**config.mk**
```make
export PLATFORM = ihp-sg13g2
export DESIGN_NAME = mem_burst_reader
export DESIGN_NICKNAME = d
export VERILOG_FILES = /design/src/rtl/mem_burst_reader.sv
export SDC_FILE = /design/constraint.sdc
export NUM_CORES = 1
export LEC_CHECK = 0
export BUFFER_PORTS_ARGS = -buffer_cell sg13g2_buf_2
export CORE_ASPECT_RATIO = 1.1
export CORE_MARGIN = 22
export CORE_UTILIZATION = 30
export CTS_BUF_LIST = sg13g2_buf_8
export DETAILED_ROUTE_END_ITERATION = 12
export PLACE_DENSITY = 0.58
export SLEW_MARGIN = 20
export SYNTH_ARGS = -nofsm -noshare
export SYNTH_HDL_FRONTEND = slang
export SYNTH_SLANG_ARGS = --single-unit
```
**constraint.sdc**
```tcl
create_clock -name clk -period 1.05 [get_ports clk]
set_input_delay 0.0525 -clock clk [delete_from_list [all_inputs] [get_ports clk]]
set_output_delay 0.0525 -clock clk [all_outputs]
set_load 0.01 [all_outputs]
```
**src/rtl/mem_burst_reader.sv**
```systemverilog
// Burst read engine for the packet buffer: turns an (address, length) descriptor into
// sequential registered-port reads and streams the returned words out with a last flag.
module mem_burst_reader #(
   parameter int WIDTH  = 128,
   parameter int ADDR_W = 8,
   parameter int LEN_W  = 8
) (
   input  logic              clk,
   input  logic              reset_n,
   input  logic              desc_valid,
   output logic              desc_ready,
   input  logic [ADDR_W-1:0] desc_addr,
   input  logic [LEN_W-1:0]  desc_len,
   output logic [ADDR_W-1:0] mem_addr,
   output logic              mem_read_en,
   input  logic [WIDTH-1:0]  mem_rdata,
   output logic              out_valid,
   input  logic              out_ready,
   output logic [WIDTH-1:0]  out_data,
   output logic              out_last,
   output logic              busy
);

   typedef enum logic [1:0] {IDLE, READ, DRAIN} state_t;

   state_t              state_q, state_d;
   logic [ADDR_W-1:0]   rd_addr_q, rd_addr_d;
   logic [LEN_W-1:0]    remaining_q, remaining_d;
   logic                inflight_q, inflight_last_q;
   logic [WIDTH-1:0]    fifo_data_q [2];
   logic [1:0]          fifo_last_q;
   logic                wr_ptr_q, rd_ptr_q;
   logic [1:0]          count_q;
   logic                issue, push, pop;
   logic [2:0]          credit;

   assign out_valid = (count_q != 2'd0);
   assign pop       = out_valid & out_ready;
   assign push      = inflight_q;

   // Words buffered or in flight after this cycle's pop; keeping it below two
   // before issuing guarantees the two-entry skid buffer can never overflow.
   assign credit = {1'b0, count_q} + {2'b00, inflight_q} - {2'b00, pop};

   always_comb begin
      state_d     = state_q;
      rd_addr_d   = rd_addr_q;
      remaining_d = remaining_q;
      issue       = 1'b0;
      case (state_q)
         IDLE: begin
            if (desc_valid) begin
               rd_addr_d   = desc_addr;
               remaining_d = desc_len;
               state_d     = READ;
            end
         end
         READ: begin
            if (credit < 3'd2) begin
               issue       = 1'b1;
               rd_addr_d   = rd_addr_q + 1'b1;
               remaining_d = remaining_q - 1'b1;
               if (remaining_q == '0) state_d = DRAIN;
            end
         end
         DRAIN: begin
            if (pop && out_last && (count_q == 2'd1) && !inflight_q) state_d = IDLE;
         end
         default: state_d = IDLE;
      endcase
   end

   always_ff @(posedge clk or negedge reset_n) begin
      if (!reset_n) begin
         state_q         <= IDLE;
         rd_addr_q       <= '0;
         remaining_q     <= '0;
         inflight_q      <= 1'b0;
         inflight_last_q <= 1'b0;
         fifo_last_q     <= 2'b00;
         wr_ptr_q        <= 1'b0;
         rd_ptr_q        <= 1'b0;
         count_q         <= 2'd0;
      end else begin
         state_q         <= state_d;
         rd_addr_q       <= rd_addr_d;
         remaining_q     <= remaining_d;
         inflight_q      <= issue;
         inflight_last_q <= issue && (remaining_q == '0);
         if (push) begin
            fifo_last_q[wr_ptr_q] <= inflight_last_q;
            wr_ptr_q              <= ~wr_ptr_q;
         end
         if (pop) rd_ptr_q <= ~rd_ptr_q;
         count_q <= count_q + {1'b0, push} - {1'b0, pop};
      end
   end

   // Payload storage needs no reset: out_data is masked whenever the buffer is empty.
   always_ff @(posedge clk) begin
      if (push) fifo_data_q[wr_ptr_q] <= mem_rdata;
   end

   assign desc_ready  = (state_q == IDLE) & reset_n;
   assign mem_read_en = issue;
   assign mem_addr    = rd_addr_q;
   assign out_data    = out_valid ? fifo_data_q[rd_ptr_q] : '0;
   assign out_last    = out_valid & fifo_last_q[rd_ptr_q];
   assign busy        = (state_q != IDLE);

endmodule

```
## Word-level counts from Yosys, hierarchy flattened

Memories as Yosys holds them, arrays and structs flattened.
Index checks and enable logic that the tools add are counted.

| storage, ports and cells | value |
|---|---|
| word-level logic and storage cells | 66 |
| register bits after elaboration | 26 |
| RAM bits | 256 |
| memories kept | 1 |

Memories:

| memory | words | width | rd ports | clocked after Yosys merged registers in | write ports | line | source |
|---|---|---|---|---|---|---|---|
| fifo_data_q | 2 | 128 | 1 | 0 | 1 | 30 | `logic [WIDTH-1:0] fifo_data_q [2];` |

| cells by class | value |
|---|---|
| $lt $le $gt $ge | 4 |
| multiplexer cells | 21 |
| bitwise gates (word level) | 5 |
| add/sub/neg operators | 6 |
| equality and inequality tests | 7 |
| reduce and logical (&&, ||, !) cells | 13 |

Operators with widths:

| kind | count |
|---|---|
| 128-bit two-way mux | 1 |
| 8-bit two-way mux | 4 |
| 8-bit case mux with 2 select lines | 2 |
| 8-bit by 1-bit adder with 8-bit output (second input constant) | 1 |
| 8-bit zero test | 1 |
| 2-bit two-way mux | 4 |
| 2-bit inequality test (second input constant) | 4 |
| 8-bit by 1-bit subtractor with 8-bit output (second input constant) | 1 |
| 1-bit two-way mux | 7 |
| 2-bit case mux with 3 select lines | 1 |
| 2-bit nonzero test | 3 |
| 1-bit logical AND | 5 |
| 2-bit by 1-bit == test with 1-bit output (second input constant) | 2 |
| 1-bit by 2-bit < comparator with 1-bit output (second input constant) | 2 |
| 4-bit AND reduction | 1 |
| 2-bit by 1-bit adder with 3-bit output | 1 |
| 1-bit AND | 3 |
| 3-bit by 2-bit < comparator with 1-bit output (second input constant) | 1 |
| 3-bit AND reduction | 1 |
| 3-bit by 1-bit subtractor with 3-bit output | 1 |
| 2-bit by 1-bit adder with 2-bit output | 1 |
| 2-bit bitwise mux | 1 |
| 2-bit == test (second input constant) | 1 |
| 2-bit zero test | 1 |
| 5 further kinds | 6 |

## Depth between registers and ports, before layout

Gate-level depths: netlist of run 1.

| depth | value |
|---|---|
| word-level depth | 8 |
| gate-level depth with buffers | 8 |
| depth with buffers taken out | 6 |

## Worst setup path before layout of run 1

Ideal clock, no wire load.

| timing | value |
|---|---|
| kind | reg-to-reg |
| start | register rd_addr_q[0] (netlist: mem_addr[0]) |
| end | register rd_addr_q[6] (netlist: mem_addr[6]) |
| clock period less this slack | 1088 ps |
| setup time | 138 ps |
| stages on the path, launching flop included | 7 |
| setup slack | -38 ps |
| data arrival time | 950 ps |
| path through | dfrbpq_1 -> and3_2 -> buf_8 -> and4_1 -> o21ai_1 -> mux2_1 -> a221oi_1 |

| between the ends | value |
|---|---|
| longest elaborated chain between the ends | 3 |

Ends and longest elaborated chain:

| item | line | source |
|---|---|---|
| start, declared | 27 | `logic [ADDR_W-1:0] rd_addr_q, rd_addr_d;` |
| start signal, assigned | 86 | `rd_addr_q <= rd_addr_d;` |
| 8-bit by 1-bit adder with 8-bit output | 61 | `rd_addr_d = rd_addr_q + 1'b1;` |
| 8-bit two-way mux | 59 | `if (credit < 3'd2) begin` |
| 8-bit case mux with 2 select lines | 50 | `case (state_q)` |

No other way between the ends. The select of a mux whose other input is x is not followed.
A chain may end at the register's enable or synchronous reset.

## Final worst setup path of run 1

| timing | value |
|---|---|
| start | register rd_ptr_q |
| end | output out_data[73] |

| between the ends | value |
|---|---|
| longest elaborated chain between the ends | 2 |

Ends and longest elaborated chain:

| item | line | source |
|---|---|---|
| start, declared | 32 | `logic wr_ptr_q, rd_ptr_q;` |
| start signal, assigned | 94 | `if (pop) rd_ptr_q <= ~rd_ptr_q;` |
| memory read 2 x 128 bit | -- |  |
| 128-bit two-way mux | 107 | `assign out_data = out_valid ? fifo_data_q[rd_ptr_q] : '0;` |
| end, declared | 19 | `output logic [WIDTH-1:0] out_data,` |

No other way between the ends.

==> impl_results.md, run 1 <==
- Outcome: finished, violations left
- Failing checks: negative setup slack
- RSZ-0062 raised after global routing: yes
- Fin util: 45.93%
- Final Power: 56.73 mW
- Pins over their fanout limit: 0
- Crit path launch type: flop
- Share of cells above drive strength 1: 32.29%
- IO Pins: about 290
- #FFs+latches synth: 282
- Mux cell area share after synthesis: 19.76%
- Port Buffers: 288
- # rows: 78
- Clk slew on worst S/H paths: 0.03 ns
- Yosys top cell by area: dfrbpq_1
- Clk Latency, worst-skew pair: 0.30 ns
- Critical-path top delay cell: dfrbpq_2
- Final setup margin: -0.1673 ns
- Max Slew Vio Count: 0
- Post-synthesis simple-gate area fraction: a little under an eighth
- F_max: slightly above 0.8 GHz
- Worst clock skew: about 0.0094 ns
- # setup viols final: 131
- Vias: 10370
- Overall routed net length: around 56000 um
- Area delta synth->final: 52.50%
- Cells after Synth: 1150
- Drt first-iter violations: 409
- Clock buffer depth: 3
- Core box area: 79250 um2
- Wirelength per Cell: between 20 and 30 um
- Syn avg cell area: approximately 21 um2
- Fraction of synthesized cell area in xor and xnor cells: 0.1824%
- Residual DRC count: 0
- # placed instances: 1773
- CTS tree: done
- Total of max-cap violations: 0
- Synth Cell Area: around 24000 um2
- Root Buffer: buf_8
- Largest family of logic cells by synthesized area: multiplexers
- Largest net degree at the start of global routing: 9
- Synth top area share: roughly 58%
- Number of global-route vias before repair: ~12000
- Gr ovfl total: 0
- Htree depth: 3
- Routability cong.: 0.5539
- CP max FO: 7
- Compound-Gate Fraction of Synth Area: 6.993%
- Die Height: 339.8 um
- ANT nets after route: 0
- Max stage delay on crit path: 0.23 ns
- Die W: 312.9 um
- Crit-path cells: buf_1 -> buf_8 -> buf_8 -> buf_8 -> nand2b_1 -> a21oi_2 -> buf_2
- CP Data Arrival Time: 1.16 ns
- Pwr per Cell Area: 1559 nW/um2
- YS warnings: 1
- Drt first pass iters: 4
- Synth cell types: 39
- N_taps: 0
- Worst-Margin Slew: 0.2509 ns
- Crit path kind: flop to output port
- Multi-input gate area: 9858 um2
- Main synth FF type: dfrbpq_1
- Leakage Power: roughly 3000 nW
- GRT Total Usage: 6.765%
- FF+latch area: 13830 um2
- Final Hold Viols: 0
- Hold Crit Class: primary input to flop
- Dpl hpwl: 41760 um
- Initial Utilization: 30.12%
- Via density: 5.150
- NumNets Final: 2157
- Fillers: 4526
- Rel. slew slack: 89.99%
- Synth top area cells: dfrbpq_1 58%, mux2_1 20%, a21oi_1 5.4%, nand2b_1 5.0%, nand2_1 4.3%
- CTS buffer count: 45
- Die ar.: 106300 um2
- Minimum clock period: 1.217 ns
- CP Data Required Time: 1.00 ns
- Initial antenna violation count: 0
- Antenna Cells: 0
- Crit share post-route: 115.9%
- Sequential fraction of the synthesis area: 57.88%
- Layout Cells excl Fill: 2013
- Most frequent CP cell: buf_8
- Clock sink total: between 200 and 300
- Maximum vdd ir drop: about 21 mV
- First-pass GRT wire length: 83700 um
- Critical Path End Type: output port
-- final cells by class --
type / count / area share [%]
flip-flops and latches: 282 / 37.99
repair buffers: 642 / 26.36
clock inverters: 2 / 0.04486
tie cells: 256 / 5.104
inverters: 15 / 0.2492
multi-input cells: 767 / 27.08
clock buffers: 49 / 3.175
-- routing by layer --
metal	GRT usage, %	wire [um]	up-vias	part of all wire (%)
Metal5	0	0	-	0
Metal4	0	588	0	1.1
Metal3	10.64	23540	63	42
Metal2	17.06	31410	4664	57
Metal1	-	-	5639	-
-- critical path, delay by kind of cell, from the launching register on --
family / cells / cell delay (ns)
compound gates: 1 / 0.09
simple gates: 1 / 0.09
flops: 1 / 0.23
buf+inv: 5 / 0.45
-- synthesized netlist by cell type (all sizes together), types with 3 or more instances --
cell type and n:
nor4 3, and2 8, a22oi 6, nand3 6
mux2 260, nor2 14, dfrbpq 282, nand2b 133
inv 15, a21oi 143, a221oi 4, nor3 6
or2 4, nand2 141, buf 85, o21ai 24
nor2b 3
-- power breakdown --
| part | internal [mW] | switching [mW] | total (mW) |
|---|---|---|---|
| sequential | 22.0 | 1.88 | 23.9 |
| combinational | 16.1 | 10.4 | 26.6 |
| clock | 3.45 | 2.82 | 6.27 |
-- cells by family (layout without fill, tap and decap cells) --
logic type | count (synthesis) | after routing
AND/OR/NAND/NOR | 325 | 325
flip-flops | 282 | 282
multiplexers | 260 | 260
AO/OA/AOI/OAI | 179 | 179
buffers and inverters | 100 | 708
XOR/XNOR | 3 | 3
other | 1 | 256
-- placed cells by master, fill, tap and decap left out, types with 5 or more instances in the layout --
master         instances
nand2_1              114
buf_16                49
nand2b_1             131
dlygate4sd3_1        146
buf_1                 53
nand3_1                6
o21ai_1               24
a22oi_1                6
nand2_2               27
nor2_1                 9
a21oi_2              106
mux2_1               260
tiehi                256
inv_1                 13
buf_8                115
buf_4                 13
dfrbpq_1             275
nor2_2                 5
dfrbpq_2               7
a21oi_1               37
buf_2                315
and2_1                 8
-- metrics by stage --
stage | worst slack, ns | hold WS [ns] | setup TNS (ns) | cell area [um2]
3_3_place_gp | -0.06822 | 0.2296 | -0.4264 | 29680
3_5_place_dp | -0.2389 | 0.2365 | -3.136 | 29690
2_1_floorplan | -0.002778 | 0.1495 | -0.002778 | 25730
4_1_cts | -0.2169 | 0.0003730 | -21.68 | 35260
6_report | -0.1673 | 0.04421 | -11.17 | 36400
5_1_grt | -0.2901 | 0.02303 | -33.04 | 36400
-- timing repair --
item	in CTS	in global routing
setup endpoints to repair	247	273
hold endpoints to repair	277	1
pin swaps	85	39
gates resized for setup	246	97
setup buffers	27	22
hold buffers	145	1
-- flip-flops by register name, indices dropped and copies added (netlist names) --
register / cells
count_q: 2
fifo_data_q: 256
fifo_last_q: 2
inflight_last_q: 1
inflight_q: 1
mem_addr: 8
rd_ptr_q: 1
remaining_q: 8
state_q: 2
wr_ptr_q: 1
-- final timing paths --
| kind | start | end | slack (ns) | cells after the start |
|---|---|---|---|---|
| setup / recovery | rd_ptr_q | out_data[73] | -0.17 | 7 |
| max in group asynchronous | reset_n | rd_ptr_q | 0.38 | 3 |
| hold reg to reg | remaining_q[2] | remaining_q[2] | 0.29 | 2 |
| setup reg to reg | inflight_q | mem_addr[5] | -0.01 | 6 |
| min in group asynchronous | reset_n | mem_addr[1] | 0.35 | 2 |
| hold / removal | desc_valid | remaining_q[4] | 0.04 | 4 |
Note: power is estimated with default switching activity, not from simulation.
==> run 2: changes to the inputs <==
--- a/config.mk
+++ b/config.mk
@@ -8,10 +8,10 @@
 export BUFFER_PORTS_ARGS = -buffer_cell sg13g2_buf_2
 export CORE_ASPECT_RATIO = 1.1
 export CORE_MARGIN = 22
-export CORE_UTILIZATION = 30
-export CTS_BUF_LIST = sg13g2_buf_8
+export CORE_UTILIZATION = 50
+export CTS_BUF_LIST = sg13g2_buf_16
 export DETAILED_ROUTE_END_ITERATION = 12
-export PLACE_DENSITY = 0.58
+export PLACE_DENSITY = 0.85
 export SLEW_MARGIN = 20
 export SYNTH_ARGS = -nofsm -noshare
 export SYNTH_HDL_FRONTEND = slang
==> run 2 against run 1 <==
Against the previous run:
- the run still ends with negative setup slack unresolved
- first-iteration DRC count grew 120%
- via count up 18%
- maximum frequency rose by 0.72%
- final cell count fell by 0.79%
- worst setup slack better by 0.0087 ns
- largest cell class unchanged
==> impl_results.md, run 2 (synthesis results as in run 1) <==
- GRT Total Usage: 12.24% (+5.5 points)
- CP Data Arrival Time: 1.33 ns (+0.17 ns)
- Die Height: 273.2 um (-20%)
- Crit share post-route: 115.1% (-0.83 points)
- # setup viols final: 145 (+11%)
- Root Buffer: buf_16
- Fillers: 1437 (-68%)
- Vias: 12180 (+18%)
- Number of global-route vias before repair: 12120 (+5.3%)
- # placed instances: 1766 (-0.39%)
- Minimum clock period: 1.209 ns (-0.008693 ns)
- Share of cells above drive strength 1: 34.60% (+2.3 points)
- RSZ-0062 raised after global routing: yes
- Initial antenna violation count: 0 (unchanged)
- CTS tree: done
- Antenna Cells: 0 (unchanged)
- Most frequent CP cell: o21ai_1
- Failing checks: negative setup slack
- Critical-path top delay cell: dfrbpq_2
- DP Area: 29410 um2 (-0.94%)
- Maximum vdd ir drop: 31.98 mV (+53%)
- Final setup margin: -0.1586 ns (+0.008693 ns)
- ANT nets after route: 0 (unchanged)
- Clock sink total: 282 (unchanged)
- Hold Crit Class: primary input to flop
- N_taps: 0 (unchanged)
- Pwr per Cell Area: 1677 nW/um2 (+7.6%)
- Finished Cell Area: 37260 um2 (+2.4%)
- Die ar.: 68920 um2 (-35%)
- NumNets Final: 2142 (-0.70%)
- Clock buffer depth: 3 (unchanged)
- Crit-path cells: inv_2 -> a21oi_1 -> and3_2 -> buf_8 -> o21ai_1 -> o21ai_1
- Drt first-iter violations: 894 (+120%)
- F_max: 0.8274 GHz (+0.72%)
- IO Pins: 289 (unchanged)
- Worst-Margin Slew: 0.2811 ns (+0.03021 ns)
- Largest net degree at the start of global routing: 9 (unchanged)
- First-pass GRT wire length: 96090 um (+15%)
- Commonest non-fill, non-tap cell in the layout: buf_2
- Max Slew Vio Count: 0 (unchanged)
- Worst clock skew: 0.004533 ns (-0.004903 ns)
- Htree depth: 3 (unchanged)
- Core box area: 47140 um2 (-41%)
- Top reg by flops: fifo_data_q
- Multi-input gate area: 10120 um2 (+2.7%)
- Via density: 6.100 (+18%)
- Gr ovfl total: 0 (unchanged)
- Final hold slack: 0.04057 ns (-0.003646 ns)
- Dpl hpwl: 39840 um (-4.6%)
- Crit path kind: flop to flop
- Routability cong.: 0.5675 (+2.5%)
- # rows: 60 (-23%)
- Leakage Power: 1082 nW (-64%)
- Hold Crit Depth: 3 (-1)
- Max stage delay on crit path: 0.24 ns (about the same)
- Outcome: finished, violations left
- Rel. slew slack: 88.79% (-1.2 points)
- Crit path launch type: flop
- Wirelength per Cell: 35.29 um (+28%)
- Layout Cells excl Fill: 1997 (-0.79%)
- Residual DRC count: 0 (unchanged)
- Area delta synth->final: 56.11%
- Overall routed net length: 70480 um (+27%)
- Clk Latency, worst-skew pair: 0.26 ns (-0.04 ns)
- Clk slew on worst S/H paths: 0.03 ns (about the same)
- Most frequent cells in the layout: 303 x buf_2, 273 x dfrbpq_1, 260 x mux2_1
- Initial Utilization: 50.64% (+21 points)
- Cell count of the worst reg-to-reg path: 6 (unchanged)
- Final Hold Viols: 0 (unchanged)
- Die W: 252.3 um (-19%)
- Pins over their fanout limit: 0 (unchanged)
- Max reg flops: 256 (unchanged)
- FF+latch area: 13830 um2 (about the same)
- Fin Setup TNS: -10.63 ns (+0.5467 ns)
- CTS buffer count: 45 (unchanged)
- CP Data Required Time: 1.17 ns (+0.17 ns)
- CP max FO: 7 (unchanged)
- Port Buffers: 288 (unchanged)
- Critical Path End Type: flop
- Drt first pass iters: 5 (+1)
- Total of max-cap violations: 0 (unchanged)
[run 2: power by group]
| group | total, mW | switching, mW | internal, mW |
|---|---|---|---|
| Combinational | 27.5 | 11.8 | 15.8 |
| Sequential | 24.5 | 2.49 | 22.1 |
| Clock | 10.4 | 3.47 | 6.93 |
[run 2: metrics by stage]
| step | setup WS (ns) | util, % | power, mW |
|---|---|---|---|
| final | -0.1586 | 79.05 | 62.48 |
| after global placement | -0.01483 | 62.35 | 42.80 |
| after global routing | -0.2238 | 79.05 | 64.62 |
| after detailed placement | -0.1377 | 62.38 | 43.53 |
| after CTS | -0.1443 | 76.64 | 58.50 |
| after floorplan | -0.002778 | - | 35.28 |
[run 2: path summary, 6_finish.rpt]
kind	startpoint	endpoint	slack, ns
max in group asynchronous	reset_n	remaining_q[6]	0.31
min in group asynchronous	reset_n	remaining_q[2]	0.43
worst max register to register	state_q[0]	mem_addr[0]	-0.16
worst min register to register	mem_addr[4]	mem_addr[4]	0.31
worst max-delay path	state_q[0]	mem_addr[0]	-0.16
worst min-delay path	desc_addr[4]	mem_addr[4]	0.04
[run 2: final cells by class]
type                            instances  share of cell area (%)
Tie cell                              256                   4.986
Sequential cell                       282                   37.12
Multi-Input combinational cell        767                   27.17
Inverter                               15                  0.2922
Timing Repair Buffer                  627                   24.34
Clock buffer                           50                   6.087
[run 2: critical path: cells and delay by family (launching register included)]
family / cells / cell delay, ns
AO/OA/AOI/OAI: 3 / 0.38
AND/OR/NAND/NOR: 1 / 0.24
flip-flops: 1 / 0.24
buffers and inverters: 2 / 0.21
[run 2: timing repair]
action / in CTS / in global routing
pin swaps: 104 / 62
resized for setup: 258 / 160
setup buffers: 27 / 27
hold endpoints to repair: 269 / 0
hold buffers: 141 / 0
endpoints found under the setup margin: 187 / 205
[run 2: metal layers]
layer   GRT usage (%)  vias up  routed length [um]
Metal2          35.28     5896               40230
Metal5              0        -                  24
Metal4          1.045       10                5116
Metal1              -     5614                   -
Metal3          15.34      661               25100
==> run 3: changes to the inputs <==
--- a/config.mk
+++ b/config.mk
@@ -9,7 +9,7 @@
 export CORE_ASPECT_RATIO = 1.1
 export CORE_MARGIN = 22
 export CORE_UTILIZATION = 50
-export CTS_BUF_LIST = sg13g2_buf_16
+export CTS_BUF_LIST = sg13g2_buf_8 sg13g2_buf_16
 export DETAILED_ROUTE_END_ITERATION = 12
 export PLACE_DENSITY = 0.85
 export SLEW_MARGIN = 20
==> run 3 against run 2 <==
Against the previous run:
- the flow still finishes with violations (negative setup slack)
- design area grew 2.4%
- routed wire length rose by 5.5%
- total power grew 2.9%
- core utilization up 1.9 points
- hold slack gained 0.012 ns
- clock skew rose by 0.0031 ns
- sequential cell count unchanged
- combinational power increased by 9.1%
- sequential power about the same
- die area unchanged
==> impl_results.md, run 3 (synthesis results as in run 1) <==
- Outcome: finished, violations left
- Failing checks: negative setup slack
- Final Power: 64.30 mW (+2.9%)
- Multi-input gate area: 10140 um2 (+0.13%)
- # setup viols final: 185 (+28%)
- # placed instances: 1766 (unchanged)
- Pins over their fanout limit: 0 (unchanged)
- Root Buffer: buf_8
- Initial Utilization: 50.64% (unchanged)
- CP startpoint: rd_ptr_q
- Largest net degree at the start of global routing: 9 (unchanged)
- Fillers: 1322 (-8.0%)
- Initial antenna violation count: 0 (unchanged)
- CP Data Arrival Time: 1.19 ns (-0.14 ns)
- CP max FO: 8 (+1)
- N_taps: 0 (unchanged)
- Fin Setup TNS: -18.72 ns (-8.098 ns)
- Maximum vdd ir drop: 31.44 mV (-1.7%)
- R2R Setup Slk: -0.18 ns (-0.02 ns)
- # rows: 60 (unchanged)
- Commonest non-fill, non-tap cell in the layout: buf_2
- Clock sink total: 282 (unchanged)
- Crit path kind: flop to output port
- F_max: 0.8047 GHz (-2.7%)
- Overall routed net length: 74340 um (+5.5%)
- Switching Power: 18.50 mW (+4.3%)
- Core box area: 47140 um2 (unchanged)
- Worst clock skew: 0.007672 ns (+0.003139 ns)
- Hold Crit Class: primary input to flop
- Clk slew on worst S/H paths: 0.03 ns (about the same)
- Total of max-cap violations: 0 (unchanged)
- Leakage Power: 1065 nW (-1.5%)
- Worst-Margin Slew: 0.2237 ns (-0.05740 ns)
- Layout Cells excl Fill: 2018 (+1.1%)
- Drt first pass iters: 5 (unchanged)
- Die Height: 273.2 um (unchanged)
- RSZ-0062 raised after global routing: yes
- Final setup margin: -0.1927 ns (-0.03407 ns)
- CP Data Required Time: 1.00 ns (-0.17 ns)
- Pwr per Cell Area: 1686 nW/um2 (+0.53%)
- Comb pwr share: 46.6% (+2.5 points)
- Minimum clock period: 1.243 ns (+0.03407 ns)
- Clock buffer depth: 3 (unchanged)
- Critical Path End Type: output port
- First-pass GRT wire length: 97650 um (+1.6%)
- Vias: 12510 (+2.7%)
- Port Buffers: 288 (unchanged)
- Number of global-route vias before repair: 12270 (+1.2%)
- Top reg by flops: fifo_data_q
- Max reg flops: 256 (unchanged)
- Max Slew Vio Count: 0 (unchanged)
- Dpl hpwl: 39840 um (unchanged)
- Die W: 252.3 um (unchanged)
- FF-to-FF End: remaining_q[6]
- Clk pwr share: 15.1% (-1.5 points)
- Routability cong.: 0.5675 (unchanged)
- Fin util: 80.92% (+1.9 points)
- CTS tree: done
- Die ar.: 68920 um2 (unchanged)
- Area delta synth->final: 59.80%
- IO Pins: 289 (unchanged)
- Clk Latency, worst-skew pair: 0.30 ns (+0.04 ns)
- Gr ovfl total: 0 (unchanged)
- Rel. slew slack: 91.08% (+2.3 points)
- Crit path launch type: flop
- GRT Total Usage: 12.41% (+0.17 points)
- Via density: 6.199 (+1.6%)
- Flop pwr share: 38.3% (-1.0 points)
- Final Hold Viols: 0 (unchanged)
- FF+latch area: 13830 um2 (about the same)
- Htree depth: 3 (unchanged)
- Antenna Cells: 0 (unchanged)
- CTS buffer count: 45 (unchanged)
- Switching fraction of total power: 28.77% (+0.38 points)
- Wirelength per Cell: 36.84 um (+4.4%)
- ANT nets after route: 0 (unchanged)
- Share of cells above drive strength 1: 35.98% (+1.4 points)
- Worst r2r src: inflight_q
- Final hold slack: 0.05219 ns (+0.01163 ns)
- Drt first-iter violations: 1218 (+36%)
- Crit share post-route: 118.4% (+3.2 points)
- Most frequent cells in the layout: 318 x buf_2, 274 x dfrbpq_1, 260 x mux2_1
- Critical Path Sink: out_data[57]
- Residual DRC count: 0 (unchanged)
- Cell count of the worst reg-to-reg path: 8 (+2)
- NumNets Final: 2163 (+0.98%)
- Pint: 45.80 mW (+2.4%)
## run 3: layout make-up
cell class | instances | area share [%]
tie | 256 | 4.871
clock buffer | 50 | 5.432
timing repair buffer | 648 | 26.58
multi-input combinational | 767 | 26.58
inverter | 15 | 0.2854
sequential | 282 | 36.26
## run 3: power groups by stage
stage	registers, mW	clock network [mW]	logic [mW]
after floorplan	23.4	0	11.9
after global placement	23.9	0	18.9
after detailed placement	24.1	0	19.4
after CTS	24.1	9.53	24.0
after global routing	24.9	10.0	31.3
final	24.6	9.69	30.0
## run 3: critical path: stages, from the launching register on
cell and delay [ns]:
dfrbpq_2 0.27, buf_8 0.14, buf_8 0.09, buf_8 0.08
nand2_1 0.09, a21oi_2 0.11, buf_2 0.11
## run 3: how the worst min path moves through the flow
| stage | depth (start not counted) | from | slack [ns] | endpoint |
|---|---|---|---|---|
| 3_5_place_dp | 3 | desc_len[3] | 0.24 | remaining_q[3] |
| 2_1_floorplan | 0 | reset_n | 0.15 | count_q[0] |
| 5_1_grt | 3 | out_ready | 0.04 | rd_ptr_q |
| 6_report | 3 | out_ready | 0.05 | count_q[0] |
| 4_1_cts | 3 | out_ready | 0.002 | rd_ptr_q |
| 3_3_place_gp | 3 | desc_len[3] | 0.24 | remaining_q[3] |
## run 3: metal layers
layer | routed length, um | global-route usage, % | up-vias
Metal2 | 42260 | 35.18 | 6153
Metal4 | 5958 | 1.464 | 6
Metal1 | - | - | 5649
Metal3 | 26110 | 15.68 | 701
Metal5 | 10 | 0 | -
## run 3: stage by stage
step | worst slack [ns] | area (um2)
2_1_floorplan | -0.002778 | 25730
3_3_place_gp | -0.01483 | 29390
3_5_place_dp | -0.1377 | 29410
4_1_cts | -0.1815 | 35940
5_1_grt | -0.2750 | 38140
6_report | -0.1927 | 38140
## run 3: repair_timing
item,CTS,global route
endpoints found under the hold margin,275,0
gates resized for setup,257,236
endpoints found under the setup margin,213,307
pin swaps,108,42
hold buffers,144,0
setup buffers,26,37
